**config.mk**
```make
export PLATFORM = asap7
export DESIGN_NAME = vga_color_dither
export DESIGN_NICKNAME = d
export VERILOG_FILES = /design/src/rtl/vga_color_dither.sv
export SDC_FILE = /design/constraint.sdc
export NUM_CORES = 1
export LEC_CHECK = 0
export CORE_ASPECT_RATIO = 0.6
export CORE_MARGIN = 1
export CORE_UTILIZATION = 43
export CORNER = TC
export CTS_BUF_LIST = BUFx16f_ASAP7_75t_R
export DETAILED_ROUTE_END_ITERATION = 10
export DONT_BUFFER_PORTS = 1
export PLACE_DENSITY = 0.71
export SYNTH_ARGS = -nofsm -noshare
export SYNTH_HDL_FRONTEND = slang
export SYNTH_SLANG_ARGS = --single-unit
```
**constraint.sdc**
```tcl
# times in ps, capacitances in fF
create_clock -name CLK_25MHZ -period 290 [get_ports CLK_25MHZ]
set_clock_uncertainty 5 [all_clocks]
set_input_delay 58 -clock CLK_25MHZ [delete_from_list [all_inputs] [get_ports CLK_25MHZ]]
set_output_delay 58 -clock CLK_25MHZ [all_outputs]
set_load 1 [all_outputs]
```
**src/rtl/vga_color_dither.sv**
```systemverilog
// VGA output stage: two-cycle registered colour reduction with sync/DE alignment.
// Define VGA_DITHER_EN to enable 4x4 ordered (Bayer) dithering; otherwise plain truncation.
module vga_color_dither #(
    parameter int unsigned IN_W          = 8,
    parameter int unsigned OUT_W         = 4,
    parameter bit          HS_ACTIVE_LOW = 1'b1,
    parameter bit          VS_ACTIVE_LOW = 1'b1
) (
    input  logic             CLK_25MHZ,
    input  logic             RESET_N,
    input  logic             IN_HSYNC,
    input  logic             IN_VSYNC,
    input  logic             IN_DE,
    input  logic [IN_W-1:0]  IN_RED,
    input  logic [IN_W-1:0]  IN_GREEN,
    input  logic [IN_W-1:0]  IN_BLUE,
    output logic             VGA_HSYNC,
    output logic             VGA_VSYNC,
    output logic [OUT_W-1:0] VGA_RED,
    output logic [OUT_W-1:0] VGA_GREEN,
    output logic [OUT_W-1:0] VGA_BLUE
);

    localparam int unsigned D       = (OUT_W <= IN_W) ? IN_W - OUT_W : 0;
    localparam logic        HS_IDLE = HS_ACTIVE_LOW;
    localparam logic        VS_IDLE = VS_ACTIVE_LOW;

    if (OUT_W > IN_W) begin : g_bad_width
        $error("vga_color_dither: OUT_W must not exceed IN_W");
    end

    logic            hs_q, vs_q, de_q;
    logic [IN_W-1:0] red_q, green_q, blue_q;

    // Stage-1 syncs reset to idle so no active pulse escapes just after release.
    always_ff @(posedge CLK_25MHZ) begin
        if (!RESET_N) begin
            hs_q    <= HS_IDLE;
            vs_q    <= VS_IDLE;
            de_q    <= 1'b0;
            red_q   <= '0;
            green_q <= '0;
            blue_q  <= '0;
        end else begin
            hs_q    <= IN_HSYNC;
            vs_q    <= IN_VSYNC;
            de_q    <= IN_DE;
            red_q   <= IN_RED;
            green_q <= IN_GREEN;
            blue_q  <= IN_BLUE;
        end
    end

`ifdef VGA_DITHER_EN
    localparam int unsigned SHL = (D >= 4) ? D - 4 : 0;
    localparam int unsigned SHR = (D >= 4) ? 0 : 4 - D;

    // col_q/row_q hold the Bayer phase of the pixel currently in stage 1.
    logic [1:0]  col_q, row_q;
    logic [3:0]  bayer;
    logic [IN_W:0] thr;
    logic        vs_active;

    assign vs_active = IN_VSYNC ^ VS_ACTIVE_LOW;

    always_ff @(posedge CLK_25MHZ) begin
        if (!RESET_N) begin
            col_q <= 2'd0;
            row_q <= 2'd0;
        end else begin
            col_q <= (IN_DE && de_q) ? col_q + 2'd1 : 2'd0;
            if (vs_active) begin
                row_q <= 2'd0;
            end else if (de_q && !IN_DE) begin
                row_q <= row_q + 2'd1;
            end
        end
    end

    always_comb begin
        bayer = 4'd0;
        case ({row_q, col_q})
            4'h0: bayer = 4'd0;
            4'h1: bayer = 4'd8;
            4'h2: bayer = 4'd2;
            4'h3: bayer = 4'd10;
            4'h4: bayer = 4'd12;
            4'h5: bayer = 4'd4;
            4'h6: bayer = 4'd14;
            4'h7: bayer = 4'd6;
            4'h8: bayer = 4'd3;
            4'h9: bayer = 4'd11;
            4'hA: bayer = 4'd1;
            4'hB: bayer = 4'd9;
            4'hC: bayer = 4'd15;
            4'hD: bayer = 4'd7;
            4'hE: bayer = 4'd13;
            4'hF: bayer = 4'd5;
            default: bayer = 4'd0;
        endcase
    end

    assign thr = ((IN_W+1)'(bayer) << SHL) >> SHR;

    function automatic logic [OUT_W-1:0] reduce(input logic [IN_W-1:0] c);
        logic [IN_W:0] sum;
        sum = {1'b0, c} + thr;
        if (sum[IN_W]) begin
            return '1;
        end
        return sum[IN_W-1:D];
    endfunction
`else
    function automatic logic [OUT_W-1:0] reduce(input logic [IN_W-1:0] c);
        return c[IN_W-1:D];
    endfunction
`endif

    logic [OUT_W-1:0] red_d, green_d, blue_d;

    always_comb begin
        red_d   = '0;
        green_d = '0;
        blue_d  = '0;
        if (de_q) begin
            red_d   = reduce(red_q);
            green_d = reduce(green_q);
            blue_d  = reduce(blue_q);
        end
    end

    always_ff @(posedge CLK_25MHZ) begin
        if (!RESET_N) begin
            VGA_HSYNC <= HS_IDLE;
            VGA_VSYNC <= VS_IDLE;
            VGA_RED   <= '0;
            VGA_GREEN <= '0;
            VGA_BLUE  <= '0;
        end else begin
            VGA_HSYNC <= hs_q;
            VGA_VSYNC <= vs_q;
            VGA_RED   <= red_d;
            VGA_GREEN <= green_d;
            VGA_BLUE  <= blue_d;
        end
    end

endmodule

```
# Word-level counts from Yosys, hierarchy flattened

Index checks and enable logic that the tools add are counted.

Bits in registers: 41
Output and inout bits: 14
Logic and storage cells: 12

Reduce and logical (&&, ||, !) cells: 1

Operators with widths:

| operator          | count |
|---|---|
| $reduce_and A2 Y1 | 1 |

# Logic depth before layout (Yosys ltp)

Gate-level depths: netlist of the first run.

Word-level depth: 1
Gate-level depth with buffers: 3

# Least setup slack after synthesis of the first run

OpenSTA, ideal clock, no wires.

Kind: input-to-reg
From: input port RESET_N
To: register blue_q[4]
Setup time: 14.2 ps
Arrival: 114.2 ps
Required time: 270.8 ps
Path slack: 156.5 ps
Stages: 3
Path buffers: 2
Cells stage by stage: BUFx6f -> BUFx12f -> AND2x4

RTL lines:

| what                 | RTL line | text |
|---|---|---|
| from (decl)          | 10       | `input logic RESET_N,` |
| to (signal assigned) | 43       | `blue_q <= '0;` |
| to (signal assigned) | 50       | `blue_q <= IN_BLUE;` |
| to (decl)            | 33       | `logic [IN_W-1:0] red_q, green_q, blue_q;` |

No word-level cell between the ends.

# Worst setup path after layout of the first run

From: register VGA_RED[1]
To: output port VGA_RED[1]

RTL lines:

| what                   | RTL line | text |
|---|---|---|
| from (decl)            | 19       | `output logic [OUT_W-1:0] VGA_RED,` |
| from (signal assigned) | 142      | `VGA_RED <= red_d;` |

No word-level cell between the ends.

==> results of run 1 <==
-- per-stage QoR --
step | instances | util
2_1_floorplan | 91 | -
3_3_place_gp | 117 | 0.472
3_5_place_dp | 117 | 0.472
4_1_cts | 125 | 0.533
5_1_grt | 125 | 0.533
6_report | 125 | 0.533
-- layout by cell type, fill, tap and decap left out --
cell type	n
DFFHQNx1	29
INVx1	29
AND3x1	12
AND2x2	7
AND2x4	6
BUFx16f	5
NAND2x2	2
NAND2x1	2
INVx2	2
INVx3	1
-- power breakdown --
group          total [uW]  switching, uW  internal, uW
combinational        8.24           3.29          4.95
sequential            125           1.33           123
clock                 171           50.4           121
-- per-layer routing --
metal | vias up | wire, um | global-route usage
M7 | - | 0 | 0
M2 | 263 | 50 | 0.0532
M1 | 257 | - | -
M4 | 17 | 16 | 0.0319
M6 | 0 | 0 | 0
M3 | 33 | 53 | 0.0474
M5 | 0 | 19 | 0.0288
-- area by class of cell --
| type | count | area share |
|---|---|---|
| inverters | 29 | 0.0843 |
| multi-input cells | 29 | 0.195 |
| well taps | 30 | 0.0568 |
| flip-flops and latches | 29 | 0.549 |
| clock inverters | 3 | 0.0104 |
| clock buffers | 5 | 0.104 |
-- path summary, 6_finish.rpt --
path	slack (ps)	endpoint	cells past startpoint	startpoint
hold reg to reg	41	VGA_HSYNC	1	hs_q
hold / removal	10	hs_q	1	RESET_N
setup / recovery	128	VGA_RED[1]	1	VGA_RED[1]
setup reg to reg	165	VGA_BLUE[1]	2	de_q
-- logic make-up after synthesis --
| logic type | Yosys count | share of synthesized area |
|---|---|---|
| simple gates | 29 | 0.224 |
| buf+inv | 33 | 0.145 |
| flops | 29 | 0.631 |
-- state kept, by name (all words and copies together) (netlist names) --
signal     flops
VGA_BLUE       4
VGA_GREEN      4
VGA_HSYNC      1
VGA_RED        4
VGA_VSYNC      1
blue_q         4
de_q           1
green_q        4
hs_q           1
red_q          4
vs_q           1
==> out/qor.yml, run 1 <==
floorplan:
  fp.dieH_um: 6.32
  coreArea_um2: 28.9
  ioPinCount: 43
  dieWidth_um: 9.21
  initial_core_util: 0.464
  dieArea_um2: 58.2
  row_count: 15
timing:
  fmax_ghz: 6.17
  hold_viol: 0
  final.min_clock_period_ps: 162
  rsz0062_at_grt: "false"
  max-slew-margin-rel: 0.902
  slew_violations: 0
  fin_crit_sh: 0.558
  worst_pin_slew_ps: 31.4
  hold_slack_ps: 9.90
  fin_ws_ps: 128
  setup_viol: 0
  tns_ps: 0
logic_synthesis:
  synth_common_cells: "29 x DFFHQNx1, 28 x INVx1, 12 x AND3x1"
  synth_most_common_cell: "DFFHQNx1"
  ys_types: 11
  synth.area.top_cells: "DFFHQNx1 63%, INVx1 9.1%, AND3x1 7.8%, AND2x4 6.5%, AND2x2 4.6%"
  ys_seq_area_frac: 0.631
  syn_area_per_cell_um2: 0.147
  synth_ff_type: "DFFHQNx1"
  synthArstFlopShare: 0
  synthesis.nets: 120
  synth_top_area_cell: "DFFHQNx1"
  syn_inst: 91
  ys_warn_count: 1
  ys_ff_latch: 29
  synth_top_area_frac: 0.631
  netlist_area_um2: 13.4
drt:
  drtIter0Drc: 2
  final_antenna_net_count: 0
  dr.pass1.iters: 2
  drc: 0
  viasPerCell: 4.56
  vias: 570
  routedWlPerCell_um: 1.11
  drt_wl_total_um: 139
clock_tree:
  clkTransAtPathRegs_ps: 9
  insertion_delay_ps: 38
  cts_tree: "done"
  cts.root.buffer_cell: "BUFx16f"
  cts_buffer_depth: 2
  cts-resized-gates: 0
  htree_levels: 2
  cts_hold_buf: 0
  cts_buffers: 5
  post-cts-setup-buffer-count: 0
  clkSinkCount: 29
finish:
  fillers: 137
  fin_nets: 123
  layout.cell_area.non_filler_um2: 15.4
  syn_to_final_growth_pct: 14.9
  drive_gt1_frac: 0.242
  multiInputGateArea_um2: 3.00
  num_antenna_cells: 0
  seqCellArea_um2: 8.46
global_route:
  grt_overflow_total: 0
  grt_use_total: 0.0316
  grt_pass1_vias: 568
  grt_max_degree: 30
  grt_pass1_wl_um: 218
placement:
  pre_cts_ws_ps: 160
  port_buffers: 0
  post_dp_cell_area_um2: 13.6
  hpwlAfterDp_um: 110
  place_congestion: 0.487
setup_path:
  required_ps: 227
  crit_type: "reg2out"
  max_stage_delay_ps: 47
  timing.critical_path.buf_inv: 1
  cp_max_fo: 1
  crit_path_end_kind: "output pin"
  worstPathArrival_ps: 99
  worst_setup_path_start_kind: "register"
  cp_cell_sequence: "INVx1"
  critical-path-top-delay-family: "flip-flops"
  slowest_stage: "DFFHQNx1"
status:
  status: "completed"
power:
  total_power_uw: 304
  power_density_nw_per_um2: 19800
  vdd_drop_max_v: 0.00545
  p_leak_uw: 0.0133
hold_path:
  hold_class: "in2reg"
run:
  max_cap_viol_count: 0
No activity file was read; power rests on OpenSTA's default activity.
==> run 2, diff against run 1 <==
Clock period 290 ps to 150 ps, I/O delays scaled along.
==> out/qor.yml, run 2 (synthesized netlist as in run 1, its figures left out) <==
drt:
  dr.pass1.iters: 2  # unchanged
  drc: 0  # unchanged
  final_antenna_net_count: 0  # unchanged
  drtIter0Drc: 4  # +2
  viasPerCell: 4.50  # -1.2%
  drt_wl_total_um: 153  # +10%
  routedWlPerCell_um: 1.09  # -2.4%
  vias: 635  # +11%
global_route:
  m3_usage: 0.0632  # +0.0158
  grt_use_total: 0.0352  # +0.00358
  use_m4: 0.0319  # unchanged
  grtUsagem2: 0.0539  # +0.000726
  grt_overflow_total: 0  # unchanged
  grt_max_degree: 30  # unchanged
  grt_pass1_vias: 643  # +13%
  grt_pass1_wl_um: 251  # +15%
  grt.busiest_layer: "M3"
setup_path:
  crit_type: "reg2out"
  worstPathArrival_ps: 99  # about the same
  worst_setup_path_start_kind: "register"
  cp_max_fo: 1  # unchanged
  max_stage_delay_ps: 47  # about the same
  timing.critical_path.buf_inv: 1  # unchanged
  cp_cell_sequence: "INVx1"
  crit_path_end_kind: "output pin"
  slowest_stage: "DFFHQNx1"
  critical-path-top-delay-family: "flip-flops"
  worst-r2r-setup-slack_ps: 23  # -142 ps
  required_ps: 115  # -112 ps
clock_tree:
  cts_tree: "done"
  clkSinkCount: 29  # unchanged
  insertion_delay_ps: 38  # about the same
  clkTransAtPathRegs_ps: 9  # about the same
  cts-resized-gates: 0  # unchanged
  cts.root.buffer_cell: "BUFx16f"
  htree_levels: 2  # unchanged
  cts_buffer_depth: 2  # unchanged
  cts_buffers: 5  # unchanged
placement:
  port_buffers: 0  # unchanged
  pre_cts_ws_ps: 20.5  # -140 ps
  post_dp_cell_area_um2: 13.6  # unchanged
  hpwlAfterDp_um: 110  # unchanged
  place_congestion: 0.487  # unchanged
timing:
  hold_viol: 0  # unchanged
  fmax_ghz: 7.47
  hold_slack_ps: 6.66  # -3.24 ps
  worst_pin_slew_ps: 124  # +92.1 ps
  rsz0062_at_grt: "false"
  max-slew-margin-rel: 0.614  # -0.288
  fin_ws_ps: 16.1  # -112 ps
  slew_violations: 0  # unchanged
  fin_crit_sh: 0.892
  setup_viol: 0  # unchanged
  final.min_clock_period_ps: 134
  tns_ps: 0  # unchanged
floorplan:
  row_count: 15  # unchanged
  coreArea_um2: 28.9  # unchanged
  ioPinCount: 43  # unchanged
  fp.dieH_um: 6.32  # unchanged
  dieWidth_um: 9.21  # unchanged
  initial_core_util: 0.464  # unchanged
  dieArea_um2: 58.2  # unchanged
status:
  status: "completed"
finish:
  layout.cell_area.non_filler_um2: 16.6  # +7.6%
  fillers: 138  # +0.73%
  layout_common_cells: "29 x DFFHQNx1, 29 x INVx1, 16 x BUFx2, 12 x AND3x1, 7 x AND2x2"
  drive_gt1_frac: 0.351  # +0.109
  num_antenna_cells: 0  # unchanged
  syn_to_final_growth_pct: 23.6
  fin_nets: 139  # +13%
run:
  max_cap_viol_count: 0  # unchanged
power:
  vdd_drop_max_v: 0.0108  # +99%
  p_leak_uw: 0.0144  # +8.3%
  power_density_nw_per_um2: 36200  # +83%
hold_path:
  hold_class: "in2reg"
-- run 2: layout make-up --
| class | instances | area, um^2 | area share |
|---|---|---|---|
| multi-input combinational | 29 | 3.00 | 0.181 |
| sequential | 29 | 8.46 | 0.511 |
| clock inverter | 3 | 0.160 | 0.00968 |
| timing repair buffer | 16 | 1.17 | 0.0704 |
| inverter | 29 | 1.30 | 0.0783 |
| clock buffer | 5 | 1.60 | 0.0968 |
| tap | 30 | 0.875 | 0.0528 |
-- run 2: what timing repair did --
item,4_1_cts,5_1_grt
endpoints found under the setup margin,0,0
hold buffers,16,0
setup buffers,0,0
hold endpoints to repair,29,0
-- run 2: worst paths after layout --
path                   start    endpoint  cells past startpoint
hold / removal    IN_BLUE[6]   blue_q[6]                      2
setup / recovery  VGA_RED[1]  VGA_RED[1]                      1
setup reg to reg        de_q  VGA_RED[1]                      2
hold reg to reg         hs_q   VGA_HSYNC                      1
-- run 2: power by group --
part           switching, uW  internal (uW)  total, uW
Clock                   96.8            234        331
Sequential              2.59            238        241
Combinational           12.5           15.0       27.5
-- run 2: layer usage --
| layer | share of wire | wire length (um) |
|---|---|---|
| M2 | 0.32 | 49 |
| M3 | 0.44 | 68 |
| M4 | 0.11 | 17 |
| M5 | 0.12 | 18 |
| M6 | 0 | 0 |
| M7 | 0 | 0 |
-- run 2: metrics by stage --
step / util / cells / power [uW]
finish: 0.574 / 141 / 599
global route: 0.574 / 141 / 612
CTS: 0.574 / 141 / 602
detailed placement: 0.472 / 117 / 262
global placement: 0.472 / 117 / 261
floorplan: - / 91 / 269
==> run 3, diff against run 2 <==
Settings changed: CAP_MARGIN set to 10, PLACE_DENSITY 0.71 to 0.57.
==> out/qor.yml, run 3 (synthesized netlist as in run 1, its figures left out) <==
status:
  status: "completed"
finish:
  num_antenna_cells: 0  # unchanged
  fin_nets: 139  # unchanged
  final_cell_count_no_fill: 141  # unchanged
  drive_gt1_frac: 0.333  # -0.0180
  layout_commonest_cell: "INVx1"
  syn_to_final_growth_pct: 23.4
  layout_common_cells: "31 x INVx1, 29 x DFFHQNx1, 16 x BUFx2, 12 x AND3x1, 7 x AND2x2"
drt:
  final_antenna_net_count: 0  # unchanged
  vias: 594  # -6.5%
  drt_wl_total_um: 141  # -7.8%
  viasPerCell: 4.21  # -6.5%
  dr.pass1.iters: 3  # +1
  drtIter0Drc: 11  # +7
  drc: 0  # unchanged
  routedWlPerCell_um: 1.00  # -7.8%
setup_path:
  required_ps: 115  # about the same
  reg2reg_depth: 2  # unchanged
  crit_path_end_kind: "output pin"
  crit_type: "reg2out"
  critical-path-top-delay-family: "flip-flops"
  reg2reg_from: "de_q"
  worst_setup_path_start_kind: "register"
  crit_cells: 1  # unchanged
  slowest_stage: "DFFHQNx1"
  worstPathArrival_ps: 98  # about the same
  max_stage_delay_ps: 47  # about the same
  cp_max_fo: 1  # unchanged
  timing.critical_path.buf_inv: 1  # unchanged
  critical_path.startpoint: "VGA_BLUE[2]"
  cp_cell_sequence: "INVx1"
clock_tree:
  clkSinkCount: 29  # unchanged
  htree_levels: 2  # unchanged
  insertion_delay_ps: 38  # about the same
  post-cts-setup-buffer-count: 0  # unchanged
  cts_buffer_depth: 2  # unchanged
  cts_tree: "done"
  cts.root.buffer_cell: "BUFx16f"
  cts_buffers: 5  # unchanged
  clkTransAtPathRegs_ps: 9  # about the same
  cts-resized-gates: 0  # unchanged
global_route:
  grtUsagem2: 0.0662  # +0.0123
  grt_overflow_total: 0  # unchanged
  grt_max_degree: 30  # unchanged
  grt_pass1_vias: 643  # unchanged
  grt.busiest_layer: "M2"
  use_m4: 0.0291  # -0.00277
  grt_pass1_wl_um: 251  # unchanged
  m3_usage: 0.0523  # -0.0109
  grt_use_total: 0.0354  # +0.000224
power:
  pwr-share-seq: 0.406  # +0.004
  p_sw_frac: 0.181  # -0.00576
  p_int_uw: 486  # -0.21%
  power_density_nw_per_um2: 35900  # -0.74%
  power_switching_uw: 107  # -4.0%
  p_clk_frac: 0.548  # -0.004
  p_leak_uw: 0.0144  # -0.35%
  combPwrFrac: 0.046  # about the same
  vdd_drop_max_v: 0.00925  # -15%
floorplan:
  row_count: 15  # unchanged
  ioPinCount: 43  # unchanged
  coreArea_um2: 28.9  # unchanged
  fp.dieH_um: 6.32  # unchanged
  dieArea_um2: 58.2  # unchanged
  dieWidth_um: 9.21  # unchanged
  initial_core_util: 0.464  # unchanged
run:
  max_cap_viol_count: 0  # unchanged
hold_path:
  hold_start: "IN_BLUE[6]"
  holdPathStages: 2  # unchanged
  hold_class: "in2reg"
timing:
  slew_violations: 0  # unchanged
  final.min_clock_period_ps: 133  # -0.620 ps
  fin_crit_sh: 0.888  # -0.00413
  worst_pin_slew_ps: 120  # -3.59 ps
  rsz0062_at_grt: "false"
  tns_ps: 0  # unchanged
  fmax_ghz: 7.50  # +0.47%
  setup_viol: 0  # unchanged
  hold_viol: 0  # unchanged
  max-slew-margin-rel: 0.625  # +0.0112
placement:
  dp_cells: 117  # unchanged
  hpwlAfterDp_um: 102  # -6.7%
  place_congestion: 0.496  # +1.9%
  port_buffers: 0  # unchanged
[run 3: cell types whose count changed in the layout (fill, tap and decap cells not counted)]
cell and delta:
INVx1 +2, INVx2 -2
[run 3: per-layer routing]
metal / vias up / wire [um] / part of all wire
M7: - / 0 / 0
M6: 0 / 0 / 0
M5: 0 / 19 / 0.13
M4: 20 / 14 / 0.099
M3: 34 / 53 / 0.38
M2: 251 / 53 / 0.38
M1: 289 / - / -
[run 3: worst reg2reg max path: cells and delay by family, from the launching register on]
kind / cells / stage delay (ps)
buffers and inverters: 1 / 23
flip-flops: 1 / 54
AND/OR/NAND/NOR: 1 / 29
[run 3: power by group through the flow]
stage | clock network, uW | registers [uW] | logic [uW]
final | 325 | 241 | 27.3
after global routing | 340 | 241 | 29.0
after CTS | 329 | 241 | 27.7
after detailed placement | 0 | 245 | 16.1
after global placement | 0 | 245 | 16.0
after floorplan | 0 | 245 | 23.5
[run 3: area by class of cell]
cell class	instances	area, um^2
fill	149	12.3
sequential	29	8.46
clock inverter	3	0.131
timing repair buffer	16	1.17
multi-input combinational	29	3.00
inverter	29	1.30
clock buffer	5	1.60
tap	30	0.875
[run 3: worst paths after layout]
check	slack, ps	endpoint
max	17	VGA_BLUE[2]
min	6	blue_q[6]
max reg2reg	24	VGA_BLUE[0]
min reg2reg	42	VGA_VSYNC
[run 3: timing repair]
item	CTS	global route
endpoints found under the hold margin	29	0
endpoints found under the setup margin	0	0
hold buffers	16	0
[run 3: stage by stage]
stage	hold slack (ps)	utilization	setup slack [ps]	total power, uW	area, um^2
floorplan	29.3	-	16.9	269	13.4
global placement	22.5	0.472	21.7	261	13.6
detailed placement	22.1	0.472	20.9	261	13.6
CTS	5.83	0.573	15.1	598	16.5
global route	5.22	0.573	11.6	610	16.5
finish	6.33	0.573	16.7	594	16.5
